### config.mk
export PLATFORM = ihp-sg13g2
export DESIGN_NAME = id_ex_stage
export DESIGN_NICKNAME = d
export VERILOG_FILES = /design/src/rtl/id_ex_stage.sv
export SDC_FILE = /design/constraint.sdc
export NUM_CORES = 1
export LEC_CHECK = 0
export BUFFER_PORTS_ARGS = -buffer_cell sg13g2_buf_2
export CORE_MARGIN = 20
export CORE_UTILIZATION = 42
export DETAILED_ROUTE_END_ITERATION = 8
export PLACE_DENSITY = 0.69
export SYNTH_ARGS = -nofsm -noshare
export SYNTH_HDL_FRONTEND = slang
export SYNTH_SLANG_ARGS = --single-unit
### constraint.sdc
create_clock -name clk -period 3 [get_ports clk]
set_clock_uncertainty 0.1 [all_clocks]
set_input_delay 0.3 -clock clk [delete_from_list [all_inputs] [get_ports clk]]
set_output_delay 0.3 -clock clk [all_outputs]
set_load 0.02 [all_outputs]
### src/rtl/id_ex_stage.sv
// id_ex_stage
// ID/EX pipeline register and ALU operand-select stage.
//
// Operands are resolved from three forwarding sources before they are
// registered. In priority order these are:
//   1. the instruction now in EX (alu_result)
//   2. EX/MEM (ex_mem_result)
//   3. MEM/WB (mem_wb_result)
// If none of them matches, the register-file read data is used.
//
// A load-use dependency raises the combinational stall and loads a bubble.
// A flush also loads a bubble, and it suppresses the stall.
//
// Ports:
//   clk, rst                 clock, asynchronous active-high reset
//   id_*                     decoded instruction fields from the ID stage
//   alu_result               combinational ALU output of the EX instruction
//   ex_mem_*, mem_wb_*       later-stage destination / write info for forwarding
//   flush                    discard the instruction being captured
//   input1, input2, Ctrl_alu registered ALU operands and op code
//   ex_rd, ex_reg_write,
//   ex_mem_read, ex_valid    registered EX-stage controls
//   ex_rt_data               forwarded rt value (store data)
//   stall                    combinational; holds PC and IF/ID when high
module id_ex_stage #(
  parameter int DW = 32,
  parameter int RW = 5
) (
  input  logic          clk,
  input  logic          rst,
  input  logic          id_valid,
  input  logic [RW-1:0] id_rs,
  input  logic [RW-1:0] id_rt,
  input  logic          id_rs_used,
  input  logic          id_rt_used,
  input  logic [DW-1:0] id_rs_data,
  input  logic [DW-1:0] id_rt_data,
  input  logic [DW-1:0] id_imm,
  input  logic [4:0]    id_shamt,
  input  logic          id_use_imm,
  input  logic          id_use_shamt,
  input  logic [3:0]    id_ctrl_alu,
  input  logic [RW-1:0] id_rd,
  input  logic          id_reg_write,
  input  logic          id_mem_read,
  input  logic [DW-1:0] alu_result,
  input  logic [RW-1:0] ex_mem_rd,
  input  logic          ex_mem_reg_write,
  input  logic          ex_mem_mem_read,
  input  logic [DW-1:0] ex_mem_result,
  input  logic [RW-1:0] mem_wb_rd,
  input  logic          mem_wb_reg_write,
  input  logic [DW-1:0] mem_wb_result,
  input  logic          flush,
  output logic [DW-1:0] input1,
  output logic [DW-1:0] input2,
  output logic [3:0]    Ctrl_alu,
  output logic [RW-1:0] ex_rd,
  output logic          ex_reg_write,
  output logic          ex_mem_read,
  output logic          ex_valid,
  output logic [DW-1:0] ex_rt_data,
  output logic          stall
);

  logic [DW-1:0] fwd_rs;
  logic [DW-1:0] fwd_rt;
  logic [DW-1:0] sel_in1;
  logic [DW-1:0] sel_in2;
  logic          hazard_rs;
  logic          hazard_rt;
  logic          bubble;

  // Forwarded rs value. Register 0 is hardwired, so it is never forwarded.
  // When several sources match, the youngest one wins.
  always_comb begin
    fwd_rs = id_rs_data;
    if (id_rs != '0) begin
      if (ex_reg_write && ex_valid && (ex_rd == id_rs))
        fwd_rs = alu_result;
      else if (ex_mem_reg_write && (ex_mem_rd == id_rs))
        fwd_rs = ex_mem_result;
      else if (mem_wb_reg_write && (mem_wb_rd == id_rs))
        fwd_rs = mem_wb_result;
    end
  end

  // Forwarded rt value, with the same priority as rs.
  always_comb begin
    fwd_rt = id_rt_data;
    if (id_rt != '0) begin
      if (ex_reg_write && ex_valid && (ex_rd == id_rt))
        fwd_rt = alu_result;
      else if (ex_mem_reg_write && (ex_mem_rd == id_rt))
        fwd_rt = ex_mem_result;
      else if (mem_wb_reg_write && (mem_wb_rd == id_rt))
        fwd_rt = mem_wb_result;
    end
  end

  // A load's data only exists once the load reaches MEM/WB.
  // A load in EX therefore costs two bubbles, and a load in EX/MEM costs one.
  assign hazard_rs = id_rs_used && (id_rs != '0) &&
                     ((ex_valid && ex_mem_read && (ex_rd == id_rs)) ||
                      (ex_mem_mem_read && ex_mem_reg_write && (ex_mem_rd == id_rs)));

  assign hazard_rt = id_rt_used && (id_rt != '0) &&
                     ((ex_valid && ex_mem_read && (ex_rd == id_rt)) ||
                      (ex_mem_mem_read && ex_mem_reg_write && (ex_mem_rd == id_rt)));

  // Flush wins over stall: a flushed instruction never needs to wait.
  assign stall  = id_valid && !flush && (hazard_rs || hazard_rt);
  assign bubble = flush || stall || !id_valid;

  assign sel_in1 = id_use_shamt ? {{(DW-5){1'b0}}, id_shamt} : fwd_rs;
  assign sel_in2 = id_use_imm ? id_imm : fwd_rt;

  // Pipeline register. A bubble clears every field, so a stalled or flushed
  // slot looks exactly like the reset state to downstream stages.
  always_ff @(posedge clk or posedge rst) begin
    if (rst) begin
      input1       <= '0;
      input2       <= '0;
      Ctrl_alu     <= '0;
      ex_rd        <= '0;
      ex_reg_write <= 1'b0;
      ex_mem_read  <= 1'b0;
      ex_valid     <= 1'b0;
      ex_rt_data   <= '0;
    end else if (bubble) begin
      input1       <= '0;
      input2       <= '0;
      Ctrl_alu     <= '0;
      ex_rd        <= '0;
      ex_reg_write <= 1'b0;
      ex_mem_read  <= 1'b0;
      ex_valid     <= 1'b0;
      ex_rt_data   <= '0;
    end else begin
      input1       <= sel_in1;
      input2       <= sel_in2;
      Ctrl_alu     <= id_ctrl_alu;
      ex_rd        <= id_rd;
      ex_reg_write <= id_reg_write;
      ex_mem_read  <= id_mem_read;
      ex_valid     <= 1'b1;
      ex_rt_data   <= fwd_rt;
    end
  end

endmodule
### ihp-sg13g2_excerpts/config.mk
# Excerpt of ihp-sg13g2/config.mk
# A value set with ?= is a default, which the design's own settings replace.
export DONT_USE_CELLS += \
sg13g2_lgcp_1 \
sg13g2_sighold \
sg13g2_slgcp_1 \
sg13g2_dfrbp_2
export IO_PLACER_V ?= Metal2
export IO_PLACER_H ?= Metal3
export CORE_MARGIN ?= 17.5
export PLACE_DENSITY ?= 0.65
export MIN_ROUTING_LAYER    ?= Metal2
export MAX_ROUTING_LAYER    ?= Metal5
### ihp-sg13g2_excerpts/tech.lef
# Excerpt of ihp-sg13g2/lef/sg13g2_tech.lef
LAYER Metal1
  TYPE ROUTING ;
  DIRECTION HORIZONTAL ;
  PITCH 0.42 ;
  WIDTH 0.16 ;
END Metal1
LAYER Metal2
  TYPE ROUTING ;
  DIRECTION VERTICAL ;
  PITCH 0.48 ;
  WIDTH 0.20 ;
END Metal2
LAYER Metal3
  TYPE ROUTING ;
  DIRECTION HORIZONTAL ;
  PITCH 0.42 ;
  WIDTH 0.20 ;
END Metal3
LAYER Metal4
  TYPE ROUTING ;
  DIRECTION VERTICAL ;
  PITCH 0.48 ;
  WIDTH 0.20 ;
END Metal4
LAYER Metal5
  TYPE ROUTING ;
  DIRECTION HORIZONTAL ;
  PITCH 0.42 ;
  WIDTH 0.20 ;
END Metal5
# Excerpt of ihp-sg13g2/lef/sg13g2_stdcell.lef
SITE CoreSite
  CLASS CORE ;
  SIZE 0.48 BY 3.78 ;
END CoreSite
### ihp-sg13g2_excerpts/setRC.tcl
# Excerpt of ihp-sg13g2/setRC.tcl
# Resistance in kohm and capacitance in pF, per um of wire. Final timing uses extracted values instead.
set_layer_rc -layer Metal2 -resistance 2.53519E-03 -capacitance 1.69121E-04
set_layer_rc -layer Metal3 -resistance 1.54329E-03 -capacitance 1.82832E-04
set_layer_rc -layer Metal4 -resistance 6.31424E-04 -capacitance 1.66454E-04
set_layer_rc -layer Metal5 -resistance 6.84051E-04 -capacitance 8.57431E-05
set_wire_rc -signal -resistance 2.07259E-03 -capacitance 1.73072E-04
set_wire_rc -clock -resistance 2.48603E-03 -capacitance 1.44812E-04
### ihp-sg13g2_excerpts/cells.lib
/* Parts of the Liberty data used for synthesis and timing (excerpt, values as in the source). It
   holds, for a selection of cell families, the type with the most total area after synthesis of run
   1. It also covers part of the worst setup path after layout of run 1. Delay tables are given for
   some arcs of that path, cut to the rows and columns near its slews and loads. Where several
   tables fit an arc's edges, the slowest sets its delay; tables that set no delay on this path are
   left out. Other cells, attributes and tables are omitted. */
/* ihp-sg13g2/lib/sg13g2_stdcell_typ_1p20V_25C.lib */
library (sg13g2_stdcell_typ_1p20V_25C) {
  delay_model : table_lookup;
  capacitive_load_unit (1,pf);
  leakage_power_unit : "1pW";
  time_unit : "1ns";
  voltage_unit : "1V";
  nom_temperature : 25;
  nom_voltage : 1.2;
  operating_conditions (sg13g2_stdcell_typ_1p20V_25C) {
    process : 1;
    temperature : 25;
    voltage : 1.2;
  }
  lu_table_template (TIMING_DELAY_7x7ds1) {
    variable_1 : input_net_transition;
    variable_2 : total_output_net_capacitance;
  }
  cell (sg13g2_a21oi_1) {
    area : 9.072;
    cell_leakage_power : 114.477;
    pin (Y) {
      direction : "output";
      function : "!((A1*A2)+B1)";
      max_capacitance : 0.3;
    }
    pin (A1) {
      direction : "input";
      capacitance : 0.00301392;
      rise_capacitance : 0.00298592;
      fall_capacitance : 0.00304192;
    }
    pin (A2) {
      direction : "input";
      capacitance : 0.00304949;
      rise_capacitance : 0.00309582;
      fall_capacitance : 0.00300316;
    }
    pin (B1) {
      direction : "input";
      capacitance : 0.00287829;
      rise_capacitance : 0.0029488;
      fall_capacitance : 0.00280779;
    }
  }
  cell (sg13g2_a221oi_1) {
    area : 14.5152;
    pin (Y) {
      direction : "output";
      function : "!((A1*A2)+(B1*B2)+C1)";
      max_capacitance : 0.3;
      timing () {
        related_pin : "C1";
        timing_sense : negative_unate;
        timing_type : combinational;
        when : "(!A1 * !A2 * B1 * !B2)";
        cell_fall (TIMING_DELAY_7x7ds1) {
          index_1 ("0.0186, 0.0966");
          index_2 ("0.001, 0.0234");
          values ( \
            "0.0251661, 0.0766591", \
            "0.0502462, 0.123242" \
          );
        }
      }
    }
    pin (A1) {
      direction : "input";
      capacitance : 0.00296655;
      rise_capacitance : 0.00294125;
      fall_capacitance : 0.00299185;
    }
    pin (A2) {
      direction : "input";
      capacitance : 0.00300247;
      rise_capacitance : 0.00305076;
      fall_capacitance : 0.00295419;
    }
    pin (B1) {
      direction : "input";
      capacitance : 0.00292453;
      rise_capacitance : 0.00291621;
      fall_capacitance : 0.00293285;
    }
    pin (B2) {
      direction : "input";
      capacitance : 0.00302059;
      rise_capacitance : 0.00308525;
      fall_capacitance : 0.00295594;
    }
    pin (C1) {
      direction : "input";
      capacitance : 0.0028559;
      rise_capacitance : 0.00293337;
      fall_capacitance : 0.00277843;
    }
  }
  cell (sg13g2_buf_1) {
    area : 7.2576;
    pin (X) {
      direction : "output";
      function : "A";
      max_capacitance : 0.3;
      timing () {
        related_pin : "A";
        timing_sense : positive_unate;
        timing_type : combinational;
        cell_rise (TIMING_DELAY_7x7ds1) {
          index_1 ("0.0966, 0.174, 0.3294, 0.6408");
          index_2 ("0.0234, 0.039, 0.0648");
          values ( \
            "0.149228, 0.192875, 0.26469", \
            "0.170779, 0.214343, 0.286279", \
            "0.202704, 0.246186, 0.317797", \
            "0.249008, 0.292117, 0.363637" \
          );
        }
      }
    }
    pin (A) {
      direction : "input";
      capacitance : 0.00226339;
      rise_capacitance : 0.00229273;
      fall_capacitance : 0.00223405;
    }
  }
  cell (sg13g2_dfrbpq_1) {
    area : 48.9888;
    cell_leakage_power : 510.516;
    pin (Q) {
      direction : "output";
      function : "IQ";
      max_capacitance : 0.3;
      timing () {
        related_pin : "CLK";
        timing_sense : non_unate;
        timing_type : rising_edge;
        cell_rise (TIMING_DELAY_7x7ds1) {
          index_1 ("0.0186, 0.0966");
          index_2 ("0.0234, 0.039");
          values ( \
            "0.221556, 0.264872", \
            "0.259702, 0.303134" \
          );
        }
      }
    }
    pin (CLK) {
      direction : "input";
      capacitance : 0.00276968;
      rise_capacitance : 0.00296935;
      fall_capacitance : 0.00253673;
    }
    pin (D) {
      direction : "input";
      capacitance : 0.00141962;
      rise_capacitance : 0.00140953;
      fall_capacitance : 0.00142972;
    }
    pin (RESET_B) {
      direction : "input";
      capacitance : 0.00508666;
      rise_capacitance : 0.00509659;
      fall_capacitance : 0.00507838;
    }
    ff (IQ,IQN) {
      clear : "RESET_B'";
      clocked_on : "CLK";
      next_state : "D";
    }
  }
  cell (sg13g2_nor4_2) {
    area : 21.7728;
    cell_leakage_power : 199.535;
    pin (Y) {
      direction : "output";
      function : "!(A+B+C+D)";
      max_capacitance : 0.6;
      timing () {
        related_pin : "D";
        timing_sense : negative_unate;
        timing_type : combinational;
        cell_rise (TIMING_DELAY_7x7ds1) {
          index_1 ("0.0186, 0.0966, 0.174, 0.3294");
          index_2 ("0.001, 0.0468");
          values ( \
            "0.0622659, 0.339914", \
            "0.0865372, 0.365531", \
            "0.10441, 0.392836", \
            "0.129409, 0.45039" \
          );
        }
      }
    }
    pin (A) {
      direction : "input";
      capacitance : 0.00575888;
      rise_capacitance : 0.00569235;
      fall_capacitance : 0.0058254;
    }
    pin (B) {
      direction : "input";
      capacitance : 0.00571716;
      rise_capacitance : 0.00569981;
      fall_capacitance : 0.0057345;
    }
    pin (C) {
      direction : "input";
      capacitance : 0.00567206;
      rise_capacitance : 0.00570015;
      fall_capacitance : 0.00564397;
    }
    pin (D) {
      direction : "input";
      capacitance : 0.00553397;
      rise_capacitance : 0.00571868;
      fall_capacitance : 0.00534926;
    }
  }
  cell (sg13g2_o21ai_1) {
    area : 9.072;
    pin (Y) {
      direction : "output";
      function : "!((A1+A2)*B1)";
      max_capacitance : 0.3;
      timing () {
        related_pin : "A2";
        timing_sense : negative_unate;
        timing_type : combinational;
        cell_rise (TIMING_DELAY_7x7ds1) {
          index_1 ("0.0186, 0.0966, 0.174");
          index_2 ("0.039, 0.0648, 0.108");
          values ( \
            "0.323736, 0.501108, 0.797254", \
            "0.359716, 0.537206, 0.834034", \
            "0.394957, 0.572486, 0.869307" \
          );
        }
      }
    }
    pin (A1) {
      direction : "input";
      capacitance : 0.00337155;
      rise_capacitance : 0.00346418;
      fall_capacitance : 0.00327892;
    }
    pin (A2) {
      direction : "input";
      capacitance : 0.0033406;
      rise_capacitance : 0.00352754;
      fall_capacitance : 0.00315366;
    }
    pin (B1) {
      direction : "input";
      capacitance : 0.00320963;
      rise_capacitance : 0.00329962;
      fall_capacitance : 0.00311964;
    }
  }
  cell (sg13g2_or3_1) {
    area : 12.7008;
    pin (X) {
      direction : "output";
      function : "(A+B+C)";
      max_capacitance : 0.3;
      timing () {
        related_pin : "B";
        timing_sense : positive_unate;
        timing_type : combinational;
        cell_fall (TIMING_DELAY_7x7ds1) {
          index_1 ("0.0186, 0.0966");
          index_2 ("0.001, 0.0234");
          values ( \
            "0.128107, 0.203094", \
            "0.156272, 0.231527" \
          );
        }
      }
    }
    pin (A) {
      direction : "input";
      capacitance : 0.00259423;
      rise_capacitance : 0.00260481;
      fall_capacitance : 0.00258366;
    }
    pin (B) {
      direction : "input";
      capacitance : 0.00252763;
      rise_capacitance : 0.00256438;
      fall_capacitance : 0.00249088;
    }
    pin (C) {
      direction : "input";
      capacitance : 0.00240308;
      rise_capacitance : 0.00249939;
      fall_capacitance : 0.00230678;
    }
  }
  cell (sg13g2_xor2_1) {
    area : 14.5152;
    pin (X) {
      direction : "output";
      function : "(A^B)";
      max_capacitance : 0.3;
      timing () {
        related_pin : "A";
        timing_sense : non_unate;
        timing_type : combinational;
        cell_fall (TIMING_DELAY_7x7ds1) {
          index_1 ("0.0186, 0.0966, 0.174");
          index_2 ("0.001, 0.0234, 0.039");
          values ( \
            "0.0442517, 0.138955, 0.203047", \
            "0.0733045, 0.176361, 0.240873", \
            "0.0923282, 0.208669, 0.275815" \
          );
        }
      }
    }
    pin (A) {
      direction : "input";
      capacitance : 0.00574527;
      rise_capacitance : 0.00581365;
      fall_capacitance : 0.00567688;
    }
    pin (B) {
      direction : "input";
      capacitance : 0.00513561;
      rise_capacitance : 0.00521677;
      fall_capacitance : 0.00505445;
    }
  }
}
=== Yosys cells after proc, flatten, opt, wreduce, memory -nomap -nowiden ===
Index checks and enable logic that the tools add are counted.

* Flip-flop bits (word level): 108
* Input bits: 239
* Output and inout port bits: 109
* Word-level logic and storage cells: 60

* Equality and inequality tests: 6
* Mux-type cells: 18
* Reductions and logical operators: 28

{| class="wikitable"
|+ Operators by type and width
! kind !! number
|-
| 2-to-1 mux 32 bit || 13
|-
| equality test 5 bit || 6
|-
| logical AND 1 bit || 19
|-
| nonzero test 5 bit || 2
|-
| logical OR 1 bit || 5
|-
| 2-to-1 mux 5 bit || 1
|-
| 2-to-1 mux 4 bit || 1
|-
| 2-to-1 mux 1 bit || 3
|-
| zero test 1 bit || 2
|}

=== Depth between registers and ports, before layout ===
Gate-level depths: netlist of run 1.

* Depth after elaboration: 9
* Depth in mapped cells: 10
* Depth with buffers taken out: 7

=== Worst setup path before layout of run 1 ===
Ideal clock, no wire load.

* Path kind: input-to-reg
* From: in id_rt[3]
* To: reg input2[21]
* Setup time: 0.123 ns
* Data arrival time: 1.319 ns
* Data required time: 2.777 ns
* Slack: 1.458 ns
* Cell stages on the path: 8
* Buffers on the path: 2
* Cell sequence: buf_8 > xnor2_1 > nand4_1 > nor2_2 > buf_8 > mux2_2 > a221oi_1 > nor4_2

* Longest elaborated chain between the ends: 9
* Elaborated cells on any way between the ends: 22
* Those cells by class: eq/ne: 3; mux: 6; reduce/logical: 13

{| class="wikitable"
|+ RTL lines
! what !! RTL line !! text
|-
| start: declaration || 33 || <nowiki>input logic [RW-1:0] id_rt,</nowiki>
|-
| branches (longest 8 deep; another with 2-to-1 mux 32 bit) || n/a ||
|-
| 2-to-1 mux 32 bit * || 130 || <nowiki>end else if (bubble) begin</nowiki>
|-
| end signal: assignment || 141 || <nowiki>input2 <= sel_in2;</nowiki>
|-
| end: declaration || 56 || <nowiki>output logic [DW-1:0] input2,</nowiki>
|}

Every way passes the cells marked *.

=== Final worst setup path of run 1 ===
* From: reg ex_rd[3]
* To: reg input2[15]

* Longest elaborated chain between the ends: 9
* Elaborated cells on any way between the ends: 17
* Those cells by class: eq/ne: 2; mux: 4; reduce/logical: 11

{| class="wikitable"
|+ RTL lines
! what !! RTL line !! text
|-
| start: declaration || 58 || <nowiki>output logic [RW-1:0] ex_rd,</nowiki>
|-
| start signal: assignment || 143 || <nowiki>ex_rd <= id_rd;</nowiki>
|-
| equality test 5 bit, on equally long branches || 104, 92, 108 ||
|-
| logical AND 1 bit, on equally long branches || 104, 108 ||
|-
| logical OR 1 bit, on equally long branches || 104, 108 ||
|-
| logical AND 1 bit, on equally long branches || 103, 107 ||
|-
| logical OR 1 bit || 112 || <nowiki>assign stall = id_valid && !flush && (hazard_rs || hazard_rt);</nowiki>
|-
| logical AND 1 bit || 112 ||
|-
| logical OR 1 bit (2 in a row) || 113 || <nowiki>assign bubble = flush || stall || !id_valid;</nowiki>
|-
| 2-to-1 mux 32 bit * || 130 ||
|}

Mark *: on every way between the ends. The rest lies on a longest branch, timed or not.

=== Cells and area after synthesis of run 1, for the excerpt's cell types ===
{| class="wikitable"
|+ Cells by type
! cell !! number !! area (µm²)
|-
| dfrbpq_1 || 108 || 5,290.8
|-
| a21oi_1 || 188 || 1,705.5
|-
| a221oi_1 || 67 || 972.5
|-
| nor4_2 || 31 || 675.0
|-
| o21ai_1 || 74 || 671.3
|-
| buf_1 || 51 || 370.1
|-
| xor2_1 || 17 || 246.8
|-
| or3_1 || 3 || 38.1
|-
| other types (27) || 375 || 4,335.3
|-
| all cells || 914 || 14,305.4
|}

=== Cell delays on the worst setup path of the routed design of run 1 ===
Extracted parasitics: loads include the wires, and delays are computed at the effective capacitance, not at the whole load.

* Path kind: reg-to-reg
* Clock arrival at the launching flip-flop: 0.2992 ns

{| class="wikitable"
|+ Arc by arc
! cell !! pins !! edges !! input wire delay (ns) !! input slew (ns) !! load (pF) !! arc delay (ns) !! arrival at the output (ns)
|-
| dfrbpq_1 || CLK to Q || rise to rise || 0.0000 || 0.0288 || 0.0301 || 0.2450 || 0.5442
|-
| xor2_1 || A to X || rise to fall || 0.0001 || 0.1278 || 0.0112 || 0.1304 || 0.6747
|-
| or3_1 || B to X || fall to fall || 0.0001 || 0.0909 || 0.0109 || 0.1875 || 0.8622
|-
| o21ai_1 || A2 to Y || fall to rise || 0.0001 || 0.0578 || 0.0555 || 0.4548 || 1.3171
|-
| buf_1 || A to X || rise to rise || 0.0007 || 0.5620 || 0.0510 || 0.3132 || 1.6310
|-
| buf_1 || A to X || rise to rise || 0.0008 || 0.2141 || 0.0402 || 0.2252 || 1.8569
|-
| a21o_1 || B1 to X || rise to rise || 0.0014 || 0.1695 || 0.0055 || 0.1210 || 1.9792
|-
| a221oi_1 || C1 to Y || rise to fall || 0.0000 || 0.0398 || 0.0135 || 0.0637 || 2.0430
|-
| nor4_2 || D to Y || fall to rise || 0.0003 || 0.1417 || 0.0023 || 0.1050 || 2.1483
|}

* Data arrival time: 2.1483 ns
* Data required time: 3.0643 ns
* Slack: 0.9160 ns

==> impl_results.md, run 1 <==
- Core ar.: 33440 µm²
- Iter 0 DRT Violations: 694
- Placed cells: 1307
- Avg Cell Area, Syn: 15.65 µm²
- Sw Ratio: 19.42%
- Crit. Startpoint: ex_rd[3]
- Final worst-path cycle share: 69.47%
- WP buf/inv: 2
- Drt via density: 6.706
- I/O Pins: 348
- Top FF cell, synth: dfrbpq_1
- Slowest CP cell: o21ai_1
- Unrepaired setup endpoints after global routing: false
- Worst Path Max Fanout: 8
- Util after Layout: 54.35%
- TritonCTS clock tree: done
- GP Congestion: 0.6164
- Max-fanout violation count: 1
- Register bit total from synthesis: 108
- Internal: 3.057 mW
- Post-CTS Setup Bufs: 0
- Mapped Area: 14310 µm²
- Antenna fix cells: 0
- Clock root buffer: buf_8
- Combinational share of power: 14.1%
- Share of power burned in registers: 53.6%
- Max Freq: 0.4799 GHz
- Switching power: 0.7370 mW
- Max cap viols: 0
- Die Span Y: 224.6 µm
- Critical path class: reg -> reg
- CTS Sinks: 108
- Drt first pass iters: 4
- Min Tclk post-route: 2084 ps
- Max VDD drop: 6634 µV
- Worst-path clk slew: 30 ps
- Final setup TNS: 0 ps
- Fin. Hold Viols: 0
- Leakage Power: 1060 nW
- Startpoint types: flip-flop
- Clock Latency Late Sink: 300 ps
- PD cells: 208.8 nW/µm²
- Status: complete, but fails checks
- WP data arrival: 2150 ps
- Post-Route WL: 47.48 mm
- Crit. End Element: flip-flop
- Maximum root-to-sink buffer count: 2
- Min-delay worst type: in -> reg
- GRT Total Usage: 12.07%
- R2r startpoint: ex_rd[3]
- Vias: 8906
- Relative slew slack: 74.02%
- Remaining antenna violation count after routing: 0
- Post-DP HPWL: 39.92 mm
- CP delay by family, top: compound AO/OA/AOI/OAI gates
- Post-DP Area: 17400 µm²
- Most common cell on crit path: buf_1
- Antenna violations before repair: 0
- R2R Setup Slk: 920 ps
- Full die area: 50430 µm²
- Cells after Synth: 914
- Pin count of the biggest net entering global routing: 17
- Final Setup Violations: 0
- Clock share of power: 32.3%
- Failing checks: fanout limit
- Fin cells: 1328
- Yosys warnings: 1
- Seq/Total Area, Yosys: 36.98%
- H-tree Lvls: 4
- Power Total: 3.795 mW
- Layout cell share with drive strength beyond 1: 32.83%
- Commonest non-fill, non-tap cell in the layout: buf_2
- Commonest non-fill, non-tap cells in the layout: 353 x buf_2, 188 x a21oi_1, 137 x buf_1
- Post-DR wirelength/cell: 35.75 µm
- First-pass GRT wire length: 68.63 mm
- DIE WIDTH: 224.6 µm
- Post-synth cell types: 35
- Largest area contributor in the netlist: dfrbpq_1
- Nets: 1565
- Worst path max stage delay: 450 ps
- Drt drc: 0
- Setup WS pre-CTS: 787.9 ps
- Worst Path Required: 3060 ps
- Grt ovf: 0
- N_taps: 0
- Rows: 48
- Slew @ Worst Pin: 651.5 ps
- Cts bufs inserted: 17
- Hold_sp: id_rd[3]
- Setup slack after layout: 916.0 ps
- Syn-to-layout area delta: 27.04%
- Fin. max-slew vios: 0
- # port buffers: 347
- Mapped Nets: 1153
- Top-area cell type share of the netlist area: 36.98%
- Design area: 18170 µm²
- Post-cts sizing count: 0
- Cts hold-fix bufs: 0
- Crit path cell chain: xor2_1 -> or3_1 -> o21ai_1 -> buf_1 -> buf_1 -> a21o_1 -> a221oi_1 -> nor4_2
- Hold slack final: 45.23 ps
- Starting density of the core: 42.78%
- Number of global-route vias before repair: 8855
- Largest cells by area after synthesis: dfrbpq_1 37%, a21oi_1 12%, a221oi_1 6.8%
-- cells in the mapped netlist (4+ instances only) --
cell type  instances
buf_1             51
nand3_1            5
nand4_1            4
nor2_1            35
buf_8             16
buf_4              9
and2_1            42
a21o_1            31
nand2_1           12
mux2_2            29
xnor2_1           13
o21ai_1           74
nor4_2            31
nor3_1             4
a21oi_1          188
dfrbpq_1         108
buf_2             21
a221oi_1          67
a22oi_1           29
nor4_1             7
mux2_1            34
xor2_1            17
inv_1             65
-- final cells by class --
type,count,area [µm²]
repair buffers,491,4211
flip-flops and latches,108,5291
clock buffers,17,749.3
multi-input cells,642,7537
clock inverters,4,21.77
inverters,66,364.7
fillers,1915,15270
-- path summary, 6_finish.rpt --
check / to / cells past startpoint
worst max-delay path: input2[15] / 8
worst min-delay path: ex_rd[3] / 2
worst max register to register: input2[15] / 8
worst min register to register: ex_rt_data[30] / 5
max in group asynchronous: input1[9] / 5
min in group asynchronous: input1[28] / 2
-- state kept, by name, summed over array words and instances (netlist names) --
| name | cells |
|---|---|
| input1 | 32 |
| ex_reg_write | 1 |
| ex_rd | 5 |
| ex_rt_data | 32 |
| ex_mem_read | 1 |
| Ctrl_alu | 4 |
| input2 | 32 |
| ex_valid | 1 |
-- power by group through the flow --
stage	sequential (mW)	combinational [mW]	clock (mW)
5_1_grt	2.04	0.577	1.30
3_5_place_dp	2.05	0.527	0
2_1_floorplan	2.09	0.252	0
4_1_cts	2.03	0.530	1.25
3_3_place_gp	2.05	0.522	0
6_report	2.03	0.534	1.23
-- routing by layer --
layer   global-route usage [%]  routed length (µm)  up-vias
Metal5                       0                   0        -
Metal4                  0.4845                2563        0
Metal3                   19.57               21660      423
Metal2                   29.35               23260     4218
Metal1                       -                   -     4265
-- worst reg2reg max path, delay by kind of cell, from the launching register on --
family | cells | stage delay, ps
simple gates | 2 | 300
compound gates | 3 | 630
flops | 1 | 250
xor+xnor | 1 | 130
buf+inv | 2 | 540
-- cell families (layout without fill, tap and decap cells) --
kind of cell / count (synthesis) / in the layout / synth area share [%]
AND/OR/NAND/NOR: 160 / 160 / 12.91
flip-flops: 108 / 108 / 36.98
multiplexers: 63 / 63 / 8.358
AO/OA/AOI/OAI: 389 / 389 / 28.36
XOR/XNOR: 30 / 30 / 3.044
buffers and inverters: 164 / 578 / 10.34
Power figures use the tool's default switching activity.
==> inputs of run 2 (changes only) <==
Settings changed: ABC_AREA set to 1, PLACE_DENSITY 0.69 to 0.72.
Clock period 3 ns to 1.7 ns, I/O delays scaled along.
==> run 2 against run 1 <==
The flow still finishes with violations (fanout limit). Wire length down 3.2%. Worst setup slack worse by 800 ps. Critical path depth rose by 4. Synthesized area increased by 1.6%. Cell count rose by 31%. Largest cell class unchanged. Power up 82%. Global-route usage shrank 0.32 points. Design area increased by 11%. First-iteration DRC count down 31%. Highest routed layer unchanged. Synthesized cell count up 35%. Non-clock buffer count increased by 70.
==> impl_results.md, run 2 <==
- Status: complete, but fails checks
- Failing checks: fanout limit
- Metal4 routed WL: 1.382 mm
- Top Registers: ex_rt_data x32, input1 x32, input2 x32
- Post-synth cell types: 21
- Pin count of the biggest net entering global routing: 17
- Rows: 48
- Die Span Y: 226.0 µm
- Syn-to-layout area delta: 38.32%
- Post-Route WL: 45.97 mm
- GP Congestion: 0.6184
- Worst Path Max Fanout: 8
- Cts bufs inserted: 17
- Post-DP Area: 18390 µm²
- DIE WIDTH: 226.0 µm
- Worst Path Required: 1770 ps
- PD cells: 343.1 nW/µm²
- Slew @ Worst Pin: 357.7 ps
- Min-delay worst type: in -> reg
- I/O Pins: 348
- Top Metal Used: Metal4
- WL Metal2: 23.47 mm
- Drt drc: 0
- Avg Cell Area, Syn: 11.79 µm²
- Metal3 wire len: 21.12 mm
- Top-area cell type share of the netlist area: 36.40%
- Number of global-route vias before repair: 9466
- First-pass GRT wire length: 68.44 mm
- Core ar.: 33700 µm²
- Mapped Area: 14540 µm²
- Final Setup Violations: 0
- Vias: 9206
- Setup slack after layout: 113.1 ps
- Startpoint types: flip-flop
- Max Freq: 0.6302 GHz
- GRT Total Usage: 11.76%
- Largest cells by area after synthesis: dfrbpq_1 36%, nand2_1 15%, nor2b_1 11%
- Placed cells: 1659
- Post-DR wirelength/cell: 26.48 µm
- Final worst-path cycle share: 93.35%
- Post-CTS Setup Bufs: 0
- Fin cells: 1736
- Cells after Synth: 1233
- Maximum root-to-sink buffer count: 2
- Antenna violations before repair: 0
- Max VDD drop: 10090 µV
- H-tree Lvls: 4
- Largest area contributor in the netlist: dfrbpq_1
- Crit. End Element: flip-flop
- Nets: 1973
- TritonCTS clock tree: done
- Mapped Nets: 1472
- Layout cell share with drive strength beyond 1: 25.81%
- Iter 0 DRT Violations: 479
- Drt first pass iters: 4
- Top FF cell, synth: dfrbpq_1
- # port buffers: 347
- Grt ovf: 0
- Fin. Hold Viols: 0
- Fin. max-slew vios: 0
- Max cap viols: 0
- N_taps: 0
- Util after Layout: 59.65%
- WP data arrival: 1660 ps
- Commonest non-fill, non-tap cell in the layout: buf_2
- Max-fanout violation count: 1
- Leakage Power: 977.6 nW
- Setup WS pre-CTS: 64.35 ps
- Post-DP HPWL: 38.20 mm
- Antenna fix cells: 0
- Critical path class: reg -> reg
- Starting density of the core: 43.13%
- Yosys warnings: 1
- Commonest non-fill, non-tap cells in the layout: 376 x buf_2, 306 x nand2_1, 187 x nor2_1
- Seq/Total Area, Yosys: 36.40%
- Full die area: 51090 µm²
- Top-count cell post-synth: nand2_1
- Clock Latency Late Sink: 300 ps
- Design area: 20110 µm²
- Worst-path clk slew: 30 ps
- Remaining antenna violation count after routing: 0
- Post-synth top cells: 306 x nand2_1, 187 x nor2_1, 182 x nor2b_1, 108 x dfrbpq_1, 84 x nand3_1
- Relative slew slack: 85.74%
- Drt via density: 5.303
- Min Tclk post-route: 1587 ps
- Register bit total from synthesis: 108
- CTS Sinks: 108
- Clock root buffer: buf_8
## run 2: layout make-up
cell class                 count  area [µm²]
fill                        1949       13600
inverter                      76       426.4
clock inverter                 4       21.77
timing repair buffer         561        5516
multi-input combinational    970        8101
clock buffer                  17       749.3
sequential                   108        5291
## run 2: where the power goes
part / total [mW] / internal [mW] / switching [mW]
clock network: 2.22 / 1.42 / 0.801
logic: 1.09 / 0.533 / 0.556
registers: 3.59 / 3.57 / 0.0229
total: 6.90 / 5.52 / 1.38
## run 2: cells by family after synthesis
logic type	count (synthesis)	synth area share, %
DFF	108	36.40
xor gates and xnor gates	23	2.297
and+or+nand+nor	850	47.33
buffers and inverters	155	7.914
AOI/OAI and AO/OA	97	6.054
## run 2: per-layer routing
layer | track usage, % | vias up
Metal1 | - | 4862
Metal2 | 28.42 | 4116
Metal3 | 19.28 | 228
Metal4 | 0.3264 | 0
Metal5 | 0 | -
## run 2: through the flow
step / total power [mW] / hold WS [ps] / setup TNS [ps]
after floorplan: 4.144 / 160.1 / 0
after global placement: 4.606 / 222.3 / 0
after detailed placement: 4.616 / 222.2 / 0
after CTS: 6.919 / 0.3803 / 0
after global routing: 7.127 / 1.010 / -6.646
final: 6.898 / 20.85 / 0
## run 2: worst paths after layout
| kind | start | to | slack (ps) | cells after the start |
|---|---|---|---|---|
| max | ex_rd[4] | input2[13] | 110 | 12 |
| min | id_imm[8] | input2[8] | 20 | 4 |
| max reg2reg | ex_rd[4] | input2[13] | 110 | 12 |
| min reg2reg | ex_mem_read | ex_rt_data[0] | 640 | 8 |
| max in group asynchronous | rst | input1[31] | 880 | 4 |
| min in group asynchronous | rst | input2[17] | 180 | 3 |
## run 2: critical path: stages, from the launching register on
cell and delay [ps]:
dfrbpq_1 210, xor2_1 130, nor3_2 130, nand3_1 130
buf_4 130, buf_2 120, buf_1 150, nor2b_1 100
nand2_1 40, nand2_1 60, nand2_1 40, nor2b_1 30
nor2b_1 80
## run 2: timing repair
| action | CTS | global route |
|---|---|---|
| hold buffers | 54 | 2 |
| gates resized for setup | 0 | 9 |
| setup endpoints to repair | 0 | 31 |
| hold endpoints to repair | 54 | 2 |
==> inputs of run 3 (changes only) <==
Settings changed: HOLD_SLACK_MARGIN set to 0.05.
==> run 3 against run 2 <==
The run still ends with fanout limit unresolved. Hold slack gained 43 ps. Die area is the same. Count of clock-buffer cells in the layout is the same. Combinational power grew 8%. Sequential share of layout area shrank 1.2 points.
==> impl_results.md, run 3 (synthesis results as in run 2) <==
- Worst Path Required: 1770 ps
- Slew @ Worst Pin: 364.2 ps
- Number of global-route vias before repair: 9736
- Grt ovf: 0
- Combinational share of power: 16.9%
- Setup WS pre-CTS: 64.35 ps
- Status: complete, but fails checks
- Worst-path clk slew: 30 ps
- Full die area: 51090 µm²
- Antenna fix cells: 0
- Max Freq: 0.6323 GHz
- Max cap viols: 0
- Drt first pass iters: 5
- Worst Path Max Fanout: 8
- Pin count of the biggest net entering global routing: 17
- Nets: 2032
- N_taps: 0
- Die Span Y: 226.0 µm
- H-tree Lvls: 4
- PD cells: 332.2 nW/µm²
- Fin. Hold Viols: 0
- Starting density of the core: 43.13%
- TritonCTS clock tree: done
- Final Setup Violations: 0
- I/O Pins: 348
- Clock Latency Late Sink: 300 ps
- Commonest non-fill, non-tap cell in the layout: buf_2
- Commonest non-fill, non-tap cells in the layout: 378 x buf_2, 306 x nand2_1, 187 x nor2_1
- Worst path max stage delay: 210 ps
- CTS Sinks: 108
- Crit. End Element: flip-flop
- Leakage Power: 949.1 nW
- Share of power burned in registers: 51.3%
- Max-fanout violation count: 1
- GRT Total Usage: 12.35%
- Crit path cell chain: xor2_1 -> nor3_2 -> nand3_1 -> buf_4 -> buf_2 -> buf_1 -> nor2b_1 -> nand2_1 -> nand2_1 -> nand2_1 -> nor2b_1 -> nor2b_1
- Top Registers: ex_rt_data x32, input1 x32, input2 x32
- Drt via density: 5.324
- Clock root buffer: buf_8
- GP Congestion: 0.6184
- First-pass GRT wire length: 71.63 mm
- WP data arrival: 1650 ps
- Post-Route WL: 48.30 mm
- Remaining antenna violation count after routing: 0
- Critical path class: reg -> reg
- Slowest CP cell: dfrbpq_1
- Core ar.: 33700 µm²
- Clock share of power: 31.8%
- Min Tclk post-route: 1582 ps
- Internal: 5.590 mW
- Placed cells: 1659
- Min-delay worst type: in -> reg
- Drt drc: 0
- # port buffers: 347
- Relative slew slack: 85.48%
- Cts bufs inserted: 17
- Syn-to-layout area delta: 44.88%
- Maximum root-to-sink buffer count: 2
- Post-DR wirelength/cell: 26.91 µm
- Startpoint types: flip-flop
- Post-DP HPWL: 38.20 mm
- Vias: 9556
- Sw Ratio: 20.09%
- Layout cell share with drive strength beyond 1: 24.96%
- Max VDD drop: 10160 µV
- Antenna violations before repair: 0
- Fin. max-slew vios: 0
- Iter 0 DRT Violations: 601
- Final worst-path cycle share: 93.03%
- Fin cells: 1795
- Failing checks: fanout limit
- DIE WIDTH: 226.0 µm
- Setup slack after layout: 118.5 ps
- Switching power: 1.406 mW
- Rows: 48
-- run 3: changes by cell type in the layout (fill, tap and decap cells not counted) --
cell / change
buf_2: +2
buf_4: -2
dlygate4sd3_1: +59
-- run 3: worst paths after layout --
check / start / to / slack (ps) / depth (start not counted)
hold reg to reg: ex_mem_read / ex_rt_data[0] / 650 / 8
setup reg to reg: ex_rd[4] / input2[13] / 120 / 12
setup / recovery: ex_rd[4] / input2[13] / 120 / 12
min in group asynchronous: rst / input2[20] / 180 / 3
max in group asynchronous: rst / input1[31] / 890 / 4
hold / removal: id_rs_data[3] / input1[3] / 60 / 5
-- run 3: power groups by stage --
| stage | Combinational (mW) | Clock [mW] | Sequential [mW] |
|---|---|---|---|
| after floorplan | 0.457 | 0 | 3.69 |
| after global placement | 0.985 | 0 | 3.62 |
| after detailed placement | 0.995 | 0 | 3.62 |
| after CTS | 1.16 | 2.25 | 3.59 |
| after global routing | 1.28 | 2.34 | 3.60 |
| final | 1.18 | 2.22 | 3.59 |
-- run 3: through the flow --
stage / cell area, µm² / util, % / hold WS [ps] / total power, mW / TNS (ps)
6_report: 21060 / 62.48 / 64.30 / 6.996 / 0
5_1_grt: 21060 / 62.48 / 59.17 / 7.221 / -7.584
4_1_cts: 21040 / 62.41 / 50.18 / 7.007 / 0
3_5_place_dp: 18390 / 54.55 / 222.2 / 4.616 / 0
3_3_place_gp: 18380 / 54.53 / 222.3 / 4.606 / 0
2_1_floorplan: 14540 / - / 160.1 / 4.144 / 0
-- run 3: cell type report --
| class | count | area, µm² |
|---|---|---|
| sequential | 108 | 5291 |
| multi-input combinational | 970 | 8101 |
| clock inverter | 4 | 21.77 |
| clock buffer | 17 | 749.3 |
| fill | 1831 | 12650 |
| inverter | 76 | 426.4 |
| timing repair buffer | 620 | 6468 |
-- run 3: timing repair --
item / in CTS / in global routing
setup buffers: 0 / 0
endpoints found under the hold margin: 107 / 0
endpoints found under the setup margin: 0 / 31
resized for setup: 0 / 7
hold buffers: 115 / 0
-- run 3: critical path, delay by kind of cell (launching register included) --
family                    cells  cell delay (ps)
and+or+nand+nor               8              610
xor gates and xnor gates      1              130
buffers and inverters         3              390
DFF                           1              210
-- run 3: metal layers --
| metal | wire [µm] | track usage (%) |
|---|---|---|
| Metal5 | 39 | 0 |
| Metal4 | 1786 | 0.3779 |
| Metal3 | 21540 | 19.54 |
| Metal2 | 24930 | 30.73 |
